==> config.mk <==
export PLATFORM = asap7
export DESIGN_NAME = i3c_bus_param
export DESIGN_NICKNAME = d
export VERILOG_FILES = /design/src/rtl/i3c_bus_param.sv
export SDC_FILE = /design/constraint.sdc
export NUM_CORES = 1
export LEC_CHECK = 0
export ABC_AREA = 1
export BUFFER_PORTS_ARGS = -buffer_cell BUFx2_ASAP7_75t_R
export CAP_MARGIN = 20
export CORE_AREA = 1 1 11.4 11.6
export CORNER = BC
export CTS_CLUSTER_DIAMETER = 8
export DETAILED_ROUTE_END_ITERATION = 10
export DIE_AREA = 0 0 12.4 12.6
export GPL_ROUTABILITY_DRIVEN = 0
export PLACE_DENSITY = 0.76
export SYNTH_ARGS = -nofsm -noshare
export SYNTH_HDL_FRONTEND = slang
export SYNTH_SLANG_ARGS = --single-unit
==> constraint.sdc <==
# times in ps, capacitances in fF
create_clock -name bus_clk -period 245 [get_ports bus_clk]
set_clock_uncertainty 20 [all_clocks]
set_input_delay 49 -clock bus_clk [delete_from_list [all_inputs] [get_ports bus_clk]]
set_output_delay 49 -clock bus_clk [all_outputs]
set_load 2 [all_outputs]
==> src/rtl/i3c_bus_param.sv <==
// ---------------------------------------------------------------------------
// i3c_bus_param
//
// Bus-clocked, full-duplex serial slave. A start bit (bus_din=1 while idle)
// opens a frame. Each word shifts DATA_W bits in on bus_din and out on
// bus_dout, MSB first, optionally followed by an even-parity bit, and always
// by a continuation bit (1 = another word follows, 0 = frame ends).
//
// Ports
//   bus_clk        bus clock, all logic on its rising edge
//   bus_rst_n      synchronous active-low reset
//   bus_din        serial data from master
//   bus_dout       serial data to master (registered)
//   parallel_din   transmit word, captured on the edge that raises tx_load
//   parallel_dout  last received word, held until the next word
//   data_ready     one-cycle strobe: parallel_dout was just updated
//   parity_err     parity result of the word just delivered, held
//   tx_load        one-cycle strobe: parallel_din was just captured
//   word_cnt       words completed in the current frame, saturating
//   dbg_state      0 IDLE, 1 SHIFT, 2 PAR, 3 CONT
// ---------------------------------------------------------------------------
module i3c_bus_param #(
    parameter int DATA_W    = 16,
    parameter int PARITY_EN = 1,
    parameter int CNT_W     = 8
) (
    input  logic              bus_clk,
    input  logic              bus_rst_n,
    input  logic              bus_din,
    output logic              bus_dout,
    input  logic [DATA_W-1:0] parallel_din,
    output logic [DATA_W-1:0] parallel_dout,
    output logic              data_ready,
    output logic              parity_err,
    output logic              tx_load,
    output logic [CNT_W-1:0]  word_cnt,
    output logic [1:0]        dbg_state
);

    typedef enum logic [1:0] {
        ST_IDLE  = 2'd0,
        ST_SHIFT = 2'd1,
        ST_PAR   = 2'd2,
        ST_CONT  = 2'd3
    } state_t;

    localparam int              BIT_W    = $clog2(DATA_W);
    localparam logic [BIT_W-1:0] LAST_BIT = BIT_W'(DATA_W - 1);
    localparam logic [CNT_W-1:0] CNT_MAX  = '1;

    state_t              state_q,    state_d;
    logic [DATA_W-1:0]   rx_shift_q, rx_shift_d;
    logic [DATA_W-1:0]   tx_shift_q, tx_shift_d;
    logic [DATA_W-1:0]   rx_word_q,  rx_word_d;
    logic [BIT_W-1:0]    bit_cnt_q,  bit_cnt_d;
    logic [CNT_W-1:0]    word_cnt_q, word_cnt_d;
    logic                tx_par_q,   tx_par_d;
    logic                dout_q,     dout_d;
    logic                ready_q,    ready_d;
    logic                perr_q,     perr_d;
    logic                load_q,     load_d;

    logic                deliver;
    logic [DATA_W-1:0]   deliver_word;
    logic                deliver_perr;

    // NOTE: every signal written here gets a default first, so no path can
    // leave one unassigned and infer a latch.
    always_comb begin
        state_d      = state_q;
        rx_shift_d   = rx_shift_q;
        tx_shift_d   = tx_shift_q;
        rx_word_d    = rx_word_q;
        bit_cnt_d    = bit_cnt_q;
        word_cnt_d   = word_cnt_q;
        tx_par_d     = tx_par_q;
        perr_d       = perr_q;
        ready_d      = 1'b0;
        load_d       = 1'b0;
        deliver      = 1'b0;
        deliver_word = rx_shift_q;
        deliver_perr = 1'b0;
        dout_d       = 1'b0;

        unique case (state_q)
            ST_IDLE: begin
                if (bus_din) begin
                    load_d     = 1'b1;
                    word_cnt_d = '0;
                    state_d    = ST_SHIFT;
                end
            end
            ST_SHIFT: begin
                rx_shift_d = {rx_shift_q[DATA_W-2:0], bus_din};
                tx_shift_d = tx_shift_q << 1;
                bit_cnt_d  = bit_cnt_q + 1'b1;
                if (bit_cnt_q == LAST_BIT) begin
                    if (PARITY_EN != 0) begin
                        state_d = ST_PAR;
                    end else begin
                        // Without a parity phase the last data edge delivers,
                        // so the word includes the bit being sampled now.
                        state_d      = ST_CONT;
                        deliver      = 1'b1;
                        deliver_word = rx_shift_d;
                    end
                end
            end
            ST_PAR: begin
                // Even parity: XOR over word plus parity bit must be 0.
                state_d      = ST_CONT;
                deliver      = 1'b1;
                deliver_word = rx_shift_q;
                deliver_perr = (^rx_shift_q) ^ bus_din;
            end
            ST_CONT: begin
                if (bus_din) begin
                    load_d  = 1'b1;
                    state_d = ST_SHIFT;
                end else begin
                    state_d = ST_IDLE;
                end
            end
        endcase

        if (load_d) begin
            tx_shift_d = parallel_din;
            tx_par_d   = ^parallel_din;
            bit_cnt_d  = '0;
        end

        if (deliver) begin
            rx_word_d = deliver_word;
            perr_d    = deliver_perr;
            ready_d   = 1'b1;
            if (word_cnt_q != CNT_MAX) begin
                word_cnt_d = word_cnt_q + 1'b1;
            end
        end

        // bus_dout is registered from next-state values so the pin shows
        // the same bit the state machine will be in for the whole cycle.
        unique case (state_d)
            ST_SHIFT: dout_d = tx_shift_d[DATA_W-1];
            ST_PAR:   dout_d = tx_par_d;
            default:  dout_d = 1'b0;
        endcase
    end

    // NOTE: reset is sampled on the clock edge (synchronous), and all state
    // updates use non-blocking assignments so every flop sees pre-edge values.
    always_ff @(posedge bus_clk) begin
        if (!bus_rst_n) begin
            state_q    <= ST_IDLE;
            rx_shift_q <= '0;
            tx_shift_q <= '0;
            rx_word_q  <= '0;
            bit_cnt_q  <= '0;
            word_cnt_q <= '0;
            tx_par_q   <= 1'b0;
            dout_q     <= 1'b0;
            ready_q    <= 1'b0;
            perr_q     <= 1'b0;
            load_q     <= 1'b0;
        end else begin
            state_q    <= state_d;
            rx_shift_q <= rx_shift_d;
            tx_shift_q <= tx_shift_d;
            rx_word_q  <= rx_word_d;
            bit_cnt_q  <= bit_cnt_d;
            word_cnt_q <= word_cnt_d;
            tx_par_q   <= tx_par_d;
            dout_q     <= dout_d;
            ready_q    <= ready_d;
            perr_q     <= perr_d;
            load_q     <= load_d;
        end
    end

    assign bus_dout      = dout_q;
    assign parallel_dout = rx_word_q;
    assign data_ready    = ready_q;
    assign parity_err    = perr_q;
    assign tx_load       = load_q;
    assign word_cnt      = word_cnt_q;
    assign dbg_state     = state_q;

endmodule

Yosys cells after proc, flatten, opt, wreduce, memory -nomap -nowiden:

Index checks and enable logic that the tools add are counted.
W data, S select, Z words.

* register bits after elaboration: 67
* input bits: 19
* word-level logic and storage cells: 46

* add/sub/neg operators: 2
* equal/unequal tests: 7
* multiplexer cells: 17
* bitwise operators: 2
* reduce and logical (&&, ||, !) cells: 6

Operators by type and width (count)
* $mux W16: 2
* $mux W8: 4
* $reduce_xor A16 Y1: 2
* $add A8 B1 Y8 const B: 1
* $ne A8 B8 Y1 const B: 1
* $pmux W2 S4: 1
* $mux W1: 7
* $eq A2 B2 Y1 const B: 3
* $add A4 B1 Y4 const B: 1
* $eq A2 B1 Y1 const B: 2
* $eq A4 B4 Y1 const B: 1
* $mux W2: 2
* $reduce_or A2 Y1: 2
* $logic_not A2 Y1: 1
* $pmux W1 S2: 1
* $reduce_bool A2 Y1: 1
* $not A1 Y1: 1
* $xor A1 B1 Y1: 1

Longest topological paths before layout:

Gate-level depths: netlist (run 1).

* depth after elaboration: 5
* gate-level depth with buffers: 8
* gate-level depth less buffers: 8

Worst setup path after synthesis (run 1):

Ideal clock, no wire load.

* kind: register to register
* start point: register state_q[0] (netlist: dbg_state[0])
* end point: register dout_q (netlist: bus_dout)
* arrival time: 164.2 ps
* required time: 209.7 ps
* setup slack: 45.6 ps
* cell stages (with the launch flop): 8
* period minus slack after synthesis: 199.4 ps
* cells stage by stage: DFFHQNx1 > XOR2x1 > NOR2x2 > INVx3 > NOR2x1 > AO21x1 > OR4x1 > AOI21x1

* longest elaborated chain between the ends: 5
* elaborated cells between the ends (all ways): 15

RTL lines
* start: declaration: RTL line 51 `state_t state_q, state_d;`
* start signal: assignment: RTL line 166 `state_q <= state_d;`
* branches (longest 4 deep; another with $pmux W2 S4)
* $pmux W1 S2 (*): RTL line 143 `unique case (state_d)`
* end signal: assignment: RTL line 173 `dout_q <= dout_d;`
* end: declaration: RTL line 58 `logic dout_q, dout_d;`

Every way passes the cells marked *. The select of a mux whose other input is x is not followed.
A chain may end at the register's enable or synchronous reset.

Final worst setup path (run 1):

* start point: register state_q[0] (netlist: dbg_state[0])
* end point: output dbg_state[0]

RTL lines
* end: declaration: RTL line 37 `output logic [1:0] dbg_state`

No word-level cell between the ends.

==> results.md, run 1 <==
STA:
- The actual slew at the worst max-slew pin is 82.0 ps.
- The number of hold violations in the final report was 0.
- The max-slew violation count was 0.
- The final critical path takes up 95.6% of the cycle.
- The worst slew slack as a fraction of its limit is 74.4%.
- After routing, the total negative slack on setup checks comes to 0 ps.
- The final critical delay including setup and external delays is ~230 ps.
- For this run, the top clock speed supported by timing is 4.27 GHz.
- Setup violations remaining at the end of the flow were counted as 0.
- Setup repair after global routing left no endpoint under its margin.

Clock tree:
- The clock-pin slew on the worst setup and hold paths is 27 ps.
- In this run the number of H-tree levels came out at 3.
- The clock insertion delay at the later pin of the skew report is 47 ps.
- The number of clock buffers added by TritonCTS is 9.
- The tree is rooted in a BUFx2_ASAP7_75t_R.
- The maximum count of clock buffers along a single path is 2.
- The post-cts sizing count is 0.
- TritonCTS built the clock tree.
- The clock drives 67 sinks.

Layout:
- The growth of design area from synthesis to finish is 15.1%.
- Of the cells placed in the final design, the portion with a size suffix greater than 1 is 38.0%.
- The layout net count is 430.
- The count of antenna diodes in the layout is 0.
- Summing all non-filler instances in the final layout gives an area of 54.9 sq um.

Die:
- The die is about 12 um wide.
- The number of placed I/O pins is 49.
- In this run the standard cell core region covers 106 sq um.
- The starting density of the core is 44.8%.
- The floorplan step defined a die boundary enclosing around 160 sq um.
- The vertical die dimension is 12.6 um.
- The floorplan row count is 38.

Worst setup path:
- The critical path arrival is 165 ps.
- The number of gates on the worst path with buffers counted is 3.
- Of all nets on the critical path, the largest fanout is 17.
- Traced cell by cell, the critical path runs through INVx2 > BUFx3 > BUFx2.
- The peak per-stage delay on the critical path is 56 ps.
- The startpoint-to-endpoint class of the critical path is reg2out.
- Measured in cells, the most critical reg-to-reg path has a length of 7.
- The number of buffers and inverters on the critical path is 3.
- The largest individual stage delay along the critical path comes from the cell DFFHQNx1_ASAP7_75t_R.
- The startpoint identified for the worst register-to-register timing path is dbg_state[1].
- The register-to-register path setup slack is between 15 and 20 ps.
- The element type at the critical path end is an output pin.
- In this run the critical register-to-register path is captured at bus_dout.
- The dominant delay contributor by cell family on the critical path is buffers and inverters.
- Data on the critical path is required at its endpoint by 176 ps.
- STA classifies the critical path startpoint as a register.

Route:
- After detailed routing, the average wire length per cell comes to 1.52 um.
- The ratio of routed vias to standard cells is between 6 and 7.
- The DRC violation count after routing is 0.
- The sum of routed wire length over all layers is 746 um.
- Detailed routing inserted a total of 3038 vias.
- After the first detailed-routing iteration, the DRC count stood at 118.
- The first detailed-routing pass ran for 4 iterations.
- The detail route stage leaves a number of antenna-violating nets equal to 0.

Pwr:
- The peak supply drop is 6.23 mV.
- For this design the ratio of total power to cell area is 17500 nW/um^2.
- The analysis attributes to cell leakage a power of about 35 nW.

Logic synthesis:
- Summing the areas of all fa, ha and maj instances in the mapped netlist gives 0% of the synthesized area.
- The total nets after synthesis is 376.
- Among all flip-flop cells after synthesis, the most frequent one is DFFHQNx1_ASAP7_75t_R.
- Synthesis produced a netlist whose cell count is 357.
- After synthesis, the largest family of logic cells by area is compound AO/OA/AOI/OAI gates.
- Of the total synthesized cell area, the portion taken by XOR and XNOR cells is roughly 13%.
- The flip-flop and latch count after synthesis is 67.
- The async set-reset flop share out of synthesis is 0%.
- The mapped netlist covers 47.6 sq um.
- The number of library cell types mapped by synthesis is 31.
- The synthesized netlist devotes 10.6% of its cell area to simple gates.
- The total number of yosys warnings is 1.
- The share of the Yosys chip area taken by registers is 41.0%.
- The post-synthesis area per instance is 0.133 sq um.
- The synthesized netlist devotes between 20% and 30% of its cell area to compound gates.

GRT:
- The total congestion overflow after global routing is 0.
- The via count of the first global-routing pass came to 2959.
- The first-pass GRT wire length is 1.29 mm.
- Entering global routing, the biggest net connects 35 pins.
- The global-route usage over all layers is 6.14%.

Min path:
- The worst min-delay path endpoint is tx_shift_q[0].
- The tightest min-delay check is of the in2reg type.
- The startpoint of the lowest-slack hold path is parallel_din[0].
- Counting instances, the worst hold path has a depth of 3.

Run:
- The number of max-capacitance violations reported is 0.

Placed design:
- The instance area at placement is 52.6 sq um.
- The total half-perimeter wirelength after legalization and detailed placement is 565 um.
- The number of input and output port buffers inserted is 48.

Run status:
- The run finished with clean final reports.
==> timing repair <==
item / in CTS / in global routing
endpoints found under the hold margin: 4 / 1
hold buffers: 4 / 1
setup buffers: 0 / 0
==> report_power, final <==
group / total, W / switching, W / internal [W]
Combinational: 0.000193 / 0.0000805 / 0.000112
Clock: 0.000322 / 0.000162 / 0.000160
Sequential: 0.000446 / 0.0000137 / 0.000432
==> synth_stat cells (2+ instances only) <==
cell type,instances,share of area (%)
OA211x2_ASAP7_75t_R,4,0.98
OAI21x1_ASAP7_75t_R,2,0.49
AOI21x1_ASAP7_75t_R,30,7.3
AND2x4_ASAP7_75t_R,2,0.61
NOR2x1_ASAP7_75t_R,11,2.0
NOR2x2_ASAP7_75t_R,3,0.92
INVx1_ASAP7_75t_R,53,4.9
AND3x1_ASAP7_75t_R,10,1.8
XNOR2x2_ASAP7_75t_R,4,1.3
DFFHQNx1_ASAP7_75t_R,67,41
AO21x1_ASAP7_75t_R,51,9.4
BUFx2_ASAP7_75t_R,13,2.0
INVx3_ASAP7_75t_R,2,0.31
OA21x2_ASAP7_75t_R,15,3.2
AND2x2_ASAP7_75t_R,11,2.0
AO22x1_ASAP7_75t_R,3,0.83
BUFx3_ASAP7_75t_R,3,0.55
AO32x1_ASAP7_75t_R,15,3.7
NAND2x2_ASAP7_75t_R,2,0.61
INVx2_ASAP7_75t_R,6,0.73
NAND2x1_ASAP7_75t_R,9,1.7
XOR2x1_ASAP7_75t_R,3,1.1
XOR2x2_ASAP7_75t_R,30,10
==> worst register-to-register path, delay by kind of cell (launching register included) <==
family | cells | stage delay [ps]
AO/OA/AOI/OAI | 3 | 49
buffers and inverters | 2 | 34
flip-flops | 1 | 59
AND/OR/NAND/NOR | 2 | 54
==> worst max path at each step <==
stage / start / end / slack (ps)
floorplan: dbg_state[0] / bus_dout / 46
global placement: dbg_state[1] / tx_shift_q[14] / 25
detailed placement: dbg_state[1] / tx_shift_q[12] / 21
CTS: dbg_state[0] / dbg_state[0] / 11
global route: dbg_state[0] / dbg_state[0] / 4
finish: dbg_state[0] / dbg_state[0] / 11
==> sequential cells by signal, summed over array words and instances (netlist names), 2 cells and up <==
register,flops
parallel_dout,16
tx_shift_q,16
dbg_state,2
word_cnt,8
deliver_word,16
bit_cnt_q,4
==> layout make-up <==
class,instances,area [sq um]
Clock buffer,13,1.56
Fill cell,548,51.5
Sequential cell,67,19.5
Inverter,62,2.92
Clock inverter,3,0.292
Timing Repair Buffer,61,4.62
Tap cell,76,2.22
Multi-Input combinational cell,210,23.7
==> metrics by stage <==
stage	cells	utilization, %	power, W	hold slack [ps]	worst slack (ps)
2_1_floorplan	357	-	0.000634	15.1	45.6
3_3_place_gp	471	49.5	0.000652	15.9	25.1
3_5_place_dp	471	49.5	0.000654	16.3	21.0
4_1_cts	491	51.5	0.000963	0.915	10.8
5_1_grt	492	51.6	0.000988	2.52	3.82
6_report	492	51.6	0.000960	6.45	10.9
==> kinds of logic after synthesis <==
| group | count (synthesis) |
|---|---|
| AO/OA/AOI/OAI | 122 |
| XOR/XNOR | 37 |
| flip-flops | 67 |
| buffers and inverters | 80 |
| AND/OR/NAND/NOR | 51 |
==> cells in the final DEF, fill, tap and decap left out, types with 6 or more instances in the layout <==
cell type,synthesis,layout
DFFHQNx1_ASAP7_75t_R,67,67
NOR2x1_ASAP7_75t_R,11,11
AO21x1_ASAP7_75t_R,51,51
OA21x2_ASAP7_75t_R,15,15
INVx2_ASAP7_75t_R,6,6
NAND2x1_ASAP7_75t_R,9,9
BUFx2_ASAP7_75t_R,13,62
XOR2x2_ASAP7_75t_R,30,30
AND2x2_ASAP7_75t_R,11,11
AND3x1_ASAP7_75t_R,10,10
AOI21x1_ASAP7_75t_R,30,30
INVx1_ASAP7_75t_R,53,53
BUFx3_ASAP7_75t_R,3,7
AO32x1_ASAP7_75t_R,15,15
==> routing by layer <==
metal | vias to the layer above | wire [um] | global-route usage, %
M2 | 1589 | 298 | 13.9
M1 | 1276 | - | -
M3 | 148 | 356 | 11.2
M5 | 0 | 19 | 2.12
M4 | 25 | 71 | 3.01
M7 | - | 0 | 0
M6 | 0 | 0 | 0
No activity file was read; power rests on OpenSTA's default activity.
==> run 2, diff against run 1 <==
--- a/config.mk
+++ b/config.mk
@@ -15,6 +15,7 @@
 export DIE_AREA = 0 0 12.4 12.6
 export GPL_ROUTABILITY_DRIVEN = 0
 export PLACE_DENSITY = 0.76
+export SETUP_SLACK_MARGIN = 50.0
 export SYNTH_ARGS = -nofsm -noshare
 export SYNTH_HDL_FRONTEND = slang
 export SYNTH_SLANG_ARGS = --single-unit
==> run 2 against run 1 <==
Non-clock buffer count rose by 36. Cell count rose by 7.5%. Clock power decreased by 9.0%. Critical path depth rose by 4. Die area stayed put. Final area rose by 7.0%. Largest power group unchanged.
==> results.md, run 2 (same netlist as run 1, synthesis figures left out) <==
Die:
- The placeable core region is 106 sq um (unchanged).
- The floorplan row count is 38 (unchanged).
- The number of placed I/O pins was 49 (unchanged).
- The starting density of the core came to 44.8% (unchanged).
- The total die area is 156 sq um (unchanged).
- The die width is 12.4 um (unchanged).
- The vertical die dimension came to 12.6 um (unchanged).

Clock tree:
- The clock-pin slew on the worst setup and hold paths is 28 ps (+2 ps).
- The total number of H-tree levels came to 3 (unchanged).
- TritonCTS built the clock tree.
- The maximum count of clock buffers along a single path is 2 (unchanged).
- The number of buffers inserted during clock tree synthesis is 9 (unchanged).
- The root cell of the clock tree is BUFx2_ASAP7_75t_R.
- The total number of clock tree sinks was 67 (unchanged).
- The clock insertion delay at the later pin of the skew report is 48 ps (+2 ps).

Min path:
- The tightest min-delay check is of the in2reg type.
- The number of cells traversed by the worst hold path was 3 (unchanged).

STA:
- The setup TNS is 0 ps (unchanged).
- The achievable clock frequency is 4.83 GHz (+13%).
- The actual slew at the worst max-slew pin came to 76.9 ps (-5.12 ps).
- The final critical delay including setup and external delays is 207 ps (-27.2 ps).
- The number of hold violations in the final report is 0 (unchanged).
- The number of setup violations in the final report was 0 (unchanged).
- The max-slew violation count was 0 (unchanged).
- Setup repair after global routing could not meet its margin everywhere.
- The portion of the clock cycle consumed by the worst path in the final layout is 84.4% (-11 points).
- The worst slew slack as a fraction of its limit is 76.0% (+1.6 points).

Placed design:
- The total half-perimeter wirelength after legalization and detailed placement is 567 um (+0.41%).
- The number of input and output port buffers inserted was 48 (unchanged).
- The instance area at placement is 52.6 sq um (about the same).

GRT:
- The via count of the first global-routing pass is 3158 (+6.7%).
- The first-pass GRT wire length is 1.39 mm (+7.6%).
- The largest net degree at the start of global routing is 35 (unchanged).
- The global-route usage over all layers is 6.71% (+0.57 points).
- The total congestion overflow after global routing is 0 (unchanged).

Worst setup path:
- The number of gates on the worst path with buffers counted is 7 (+4).
- The peak per-stage delay on the critical path was 57 ps (about the same).
- The dominant delay contributor by cell family on the critical path is simple AND/OR/NAND/NOR gates.
- The cell type of the slowest stage on the worst timing path is DFFHQNx2_ASAP7_75t_R.
- The nature of the critical path startpoint is a register.
- The critical path required time came to 263 ps (+87 ps).
- The critical path goes through INVx3 > NOR2x2 > AND3x1 > NAND2x1 > NOR2x1 > OR4x1 > AOI21x1.
- STA classifies the critical path endpoint as a register.
- The worst reg-to-reg path cell count is 7 (unchanged).
- The startpoint-to-endpoint class of the critical path is reg2reg.
- The critical path arrival was 225 ps (+60 ps).
- The critical-path maximum fanout was 5 (-12).
- The critical path buffer and inverter count is 1 (-2).

Route:
- The first-iteration detailed-routing DRC count is 55 (-53%).
- The total M3 wirelength after detailed routing is 403 um (+13%).
- The DRC violation count after routing is 0 (unchanged).
- The sum of routed wire length over all layers is 830 um (+11%).
- The post-route M2 wirelength was 332 um (+11%).
- The ratio of routed vias to standard cells is 6.09 (-1.3%).
- The number of vias in the routed layout is 3224 (+6.1%).
- The average wire per cell in the routed design is 1.57 um (+3.5%).
- The wire length on M4 is 75 um (+5.6%).
- The final antenna-violating net count was 0 (unchanged).
- The number of detailed-route iterations in the first pass is 4 (unchanged).

Layout:
- The final non-filler cell area came to 58.7 sq um (+7.0%).
- The layout net count came to 467 (+8.6%).
- The growth of design area from synthesis to finish is 23.2%.
- The most common library cell in the layout ignoring fill and taps is DFFHQNx1_ASAP7_75t_R.
- The count of antenna diodes in the layout is 0 (unchanged).
- In the layout the commonest cells are DFFHQNx1_ASAP7_75t_R (63), BUFx2_ASAP7_75t_R (58), AO21x1_ASAP7_75t_R (51).
- The share of layout cells above drive strength 1 is 45.3% (+7.3 points).

Run status:
- The run finished with clean final reports.

Pwr:
- The leakage dissipation is 39.1 nW (+13%).
- The peak supply drop is 5.33 mV (-14%).
- The total power divided by cell area is 16200 nW/um^2 (-7.6%).

Run:
- The number of max-capacitance violations reported is 0 (unchanged).
run 2: worst reg2reg max path, delay by kind of cell (launching register included):
family	cells	stage delay, ps
and+or+nand+nor	5	98
AOI/OAI and AO/OA	1	9
DFF	1	57
buffers and inverters	1	14
run 2: repair_timing:
| item | in CTS | in global routing |
|---|---|---|
| hold buffers | 5 | 0 |
| resized for setup | 14 | 10 |
| endpoints found under the hold margin | 5 | 0 |
| cloned | 1 | 0 |
| setup endpoints to repair | 49 | 52 |
| pin swaps | 8 | 12 |
| setup buffers | 23 | 13 |
run 2: path summary, 6_finish.rpt:
path	from	to	slack [ps]
worst max-delay path	dbg_state[1]	bus_dout	38
worst min-delay path	parallel_din[0]	tx_shift_q[0]	5
worst max register to register	dbg_state[1]	bus_dout	38
worst min register to register	parallel_dout[5]	parallel_dout[5]	17
run 2: stage by stage:
| stage | std cells | worst slack (ps) | total power [W] | hold WS (ps) | utilization (%) |
|---|---|---|---|---|---|
| 2_1_floorplan | 357 | 47.4 | 0.000634 | 15.1 | - |
| 4_1_cts | 516 | 38.3 | 0.000949 | 2.87 | 53.8 |
| 3_3_place_gp | 471 | 25.2 | 0.000652 | 15.9 | 49.5 |
| 5_1_grt | 529 | 33.0 | 0.000976 | 2.20 | 55.2 |
| 3_5_place_dp | 471 | 20.4 | 0.000654 | 16.2 | 49.5 |
| 6_report | 529 | 38.1 | 0.000949 | 4.94 | 55.2 |
run 2: cell type report:
type | count | area (sq um)
fillers | 522 | 47.7
multi-input cells | 211 | 24.0
flip-flops and latches | 67 | 19.6
repair buffers | 97 | 8.06
inverters | 62 | 2.99
well taps | 76 | 2.22
clock buffers | 10 | 1.09
clock inverters | 6 | 0.744
run 2: power breakdown:
part           leakage [nW]  total (W)  switching [W]  internal, W
Clock                  1.25   0.000293       0.000172     0.000121
Sequential             11.1   0.000445      0.0000127     0.000432
Combinational          26.7   0.000211      0.0000872     0.000124
Total                  39.1   0.000949       0.000272     0.000677
run 2: layer usage:
layer  vias up  part of all wire (%)  global-route usage [%]
M1        1350                     -                       -
M2        1696                    40                    15.0
M3         153                    49                    12.9
M4          25                   9.0                    3.03
M5           0                   2.2                    1.94
M6           0                     0                       0
M7           -                     0                       0
==> run 3, diff against run 2 <==
--- a/config.mk
+++ b/config.mk
@@ -14,7 +14,7 @@
 export DETAILED_ROUTE_END_ITERATION = 10
 export DIE_AREA = 0 0 12.4 12.6
 export GPL_ROUTABILITY_DRIVEN = 0
-export PLACE_DENSITY = 0.76
+export PLACE_DENSITY = 0.78
 export SETUP_SLACK_MARGIN = 50.0
 export SYNTH_ARGS = -nofsm -noshare
 export SYNTH_HDL_FRONTEND = slang
==> constraint.sdc (replaced) <==
# times in ps, capacitances in fF
create_clock -name bus_clk -period 190 [get_ports bus_clk]
set_clock_uncertainty 20 [all_clocks]
set_input_delay 38 -clock bus_clk [delete_from_list [all_inputs] [get_ports bus_clk]]
set_output_delay 38 -clock bus_clk [all_outputs]
set_load 2 [all_outputs]
==> run 3 against run 2 <==
Clock power increased by 42%. Utilization rose by 5.9 points. Flip-flop and latch count unchanged. Largest cell class unchanged. The run now ends with setup timing unresolved. Hold slack gained 0.25 ps. Combinational power up 41%. Cell count is 10% higher. Via count up 9.0%. Critical endpoint is now tx_shift_q[8]. First-iteration DRC count is 45% higher. Die area unchanged.
==> results.md, run 3 (same netlist as run 1, synthesis figures left out) <==
STA:
- The final worst slack is -9.96 ps (-48.1 ps).
- The achievable clock frequency is 5.00 GHz (+3.5%).
- The worst slew slack as a fraction of its limit is 85.6% (+9.6 points).
- The actual slew at the worst max-slew pin is 46.2 ps (-30.7 ps).
- The setup TNS is -106 ps (-106 ps).
- The final critical delay including setup and external delays is 200 ps (-6.91 ps).
- The portion of the clock cycle consumed by the worst path in the final layout was 105% (+21 points).
- The number of hold violations in the final report is 0 (unchanged).
- The number of setup violations in the final report is 21 (+21).
- Setup repair after global routing could not meet its margin everywhere.
- The max-slew violation count is 0 (unchanged).

Run:
- The number of max-capacitance violations reported came to 0 (unchanged).

Die:
- The vertical die dimension was 12.6 um (unchanged).
- The placeable core region is 106 sq um (unchanged).
- The die width is 12.4 um (unchanged).
- The starting density of the core is 44.8% (unchanged).
- The number of placed I/O pins is 49 (unchanged).
- The floorplan row count was 38 (unchanged).
- The total die area is 156 sq um (unchanged).

Route:
- The wire length on M4 is 73 um (-2.7%).
- The total M3 wirelength after detailed routing was 482 um (+20%).
- The DRC violation count after routing came to 0 (unchanged).
- The post-route M2 wirelength is 323 um (-2.7%).
- The sum of routed wire length over all layers is 901 um (+8.6%).
- The average wire per cell in the routed design is 1.55 um (-1.5%).
- The final antenna-violating net count is 0 (unchanged).
- The number of vias in the routed layout was 3515 (+9.0%).
- The ratio of routed vias to standard cells is 6.03 (-1.1%).
- The first-iteration detailed-routing DRC count was 80 (+45%).
- The number of detailed-route iterations in the first pass is 3 (-1).

GRT:
- The via count of the first global-routing pass is 3591 (+14%).
- The largest net degree at the start of global routing is 31 (-11%).
- The global-route usage over all layers was 7.34% (+0.63 points).
- The first-pass GRT wire length is 1.53 mm (+9.8%).
- The total congestion overflow after global routing came to 0 (unchanged).

Layout:
- The number of cells in the finished layout apart from fillers is 583 (+10%).
- The share of layout cells above drive strength 1 is 51.5% (+6.2 points).
- The most common library cell in the layout ignoring fill and taps is BUFx3_ASAP7_75t_R.
- Leaving out fill and tap cells, the most frequent cells in the layout are BUFx3_ASAP7_75t_R (103), DFFHQNx1_ASAP7_75t_R (64), AO21x1_ASAP7_75t_R (51).
- The layout net count is 522 (+12%).
- Compared with the post-synthesis result, the final layout area differs by 36.4%.
- The final core area utilization is 61.1% (+5.9 points).
- The count of antenna diodes in the layout is 0 (unchanged).

Placed design:
- The number of instances in the placed design is 514 (+9.1%).
- The total half-perimeter wirelength after legalization and detailed placement came to 615 um (+8.4%).
- The post-placement worst setup slack came to -9.71 ps (-30.2 ps).
- The number of input and output port buffers inserted is 48 (unchanged).

Worst setup path:
- The critical-path maximum fanout came to 9 (+4).
- The startpoint-to-endpoint class of the critical path is reg2reg.
- The critical path required time was 208 ps (-55 ps).
- The critical path arrival was 218 ps (-7 ps).
- The register-to-register path setup slack is -10 ps (-48 ps).
- STA classifies the critical path startpoint as a register.
- The element type at the critical path end is a register.

Clock tree:
- The clock insertion delay at the later pin of the skew report is 46 ps (-2 ps).
- The number of buffers inserted during clock tree synthesis is 9 (unchanged).
- The maximum count of clock buffers along a single path is 2 (unchanged).
- The TritonCTS clock tree is done.
- The root cell of the clock tree is BUFx2_ASAP7_75t_R.
- The total number of clock tree sinks is 67 (unchanged).
- The total number of H-tree levels is 3 (unchanged).
- The clock-pin slew on the worst setup and hold paths is 24 ps (-4 ps).

Run status:
- The checks that failed: setup timing.
- The run finished, with violations left.

Pwr:
- The power share of the combinational group is 23.2% (+1.0 points).
- The internal cell power was 0.000954 W (+41%).
- The total power divided by cell area is 19700 nW/um^2 (+22%).
- The share of total power in sequential cells is 44.3% (-2.6 points).
- The power dissipated by switching net loads is 0.000327 W (+20%).
- The total power consumption of the routed design was 0.00128 W (+35%).
- The switching share of power came to 25.5% (-3.1 points).
- The clock network fraction of design power is 32.4% (+1.5 points).
- The peak supply drop is 8.03 mV (+51%).
- The leakage dissipation is 48.8 nW (+25%).

Min path:
- The class of the tightest hold or removal check is in2reg.
-- run 3: cell types whose count changed in the layout (fill, tap and decap cells not counted), sizes merged --
cell,change
INV,-3
NOR2,-1
BUF,+59
CKINVDC,-1
-- run 3: worst max-delay path: stages (launching register included) --
cell and delay (ps):
DFFHQNx2_ASAP7_75t_R 49, BUFx6f_ASAP7_75t_R 17, XOR2x1_ASAP7_75t_R 21, NOR2x2_ASAP7_75t_R 17
BUFx3_ASAP7_75t_R 22, AO32x1_ASAP7_75t_R 21, AO21x1_ASAP7_75t_R 12, AND2x2_ASAP7_75t_R 14
-- run 3: per-stage QoR --
stage               area [sq um]  hold slack, ps
finish                      65.0            5.20
global route                65.0            3.23
CTS                         64.6            3.98
detailed placement          56.8            16.2
global placement            56.8            15.9
floorplan                   47.9            15.1
-- run 3: path summary, 6_finish.rpt --
check / from / cells past startpoint / endpoint
min reg2reg: parallel_dout[13] / 2 / parallel_dout[13]
min: bus_rst_n / 3 / tx_shift_q[14]
max: dbg_state[0] / 7 / tx_shift_q[8]
max reg2reg: dbg_state[0] / 7 / tx_shift_q[8]
-- run 3: layer usage --
| layer | vias to the layer above | GRT usage [%] | share of wire, % |
|---|---|---|---|
| M1 | 1457 | - | - |
| M2 | 1862 | 15.1 | 36 |
| M3 | 166 | 16.0 | 53 |
| M4 | 30 | 2.62 | 8.1 |
| M5 | 0 | 1.89 | 2.3 |
| M6 | 0 | 0 | 0 |
| M7 | - | 0 | 0 |
-- run 3: final cells by class --
class	instances	area [sq um]
Fill cell	483	41.4
Multi-Input combinational cell	210	23.8
Sequential cell	67	19.6
Timing Repair Buffer	153	14.4
Inverter	62	3.13
Tap cell	76	2.22
Clock buffer	13	1.68
Clock inverter	2	0.146
-- run 3: timing repair --
| action | 4_1_cts | 5_1_grt |
|---|---|---|
| endpoints found under the hold margin | 4 | 0 |
| gates resized for setup | 74 | 0 |
| hold buffers | 8 | 0 |
| setup buffers | 39 | 5 |
| endpoints found under the setup margin | 96 | 96 |
| cloned | 2 | 0 |
| pin swaps | 14 | 9 |
-- run 3: power groups by stage --
stage	logic (W)	clock network, W	registers [W]
2_1_floorplan	0.000227	0	0.000594
3_3_place_gp	0.000277	0	0.000589
3_5_place_dp	0.000279	0	0.000590
4_1_cts	0.000297	0.000419	0.000569
5_1_grt	0.000308	0.000435	0.000570
6_report	0.000298	0.000415	0.000568
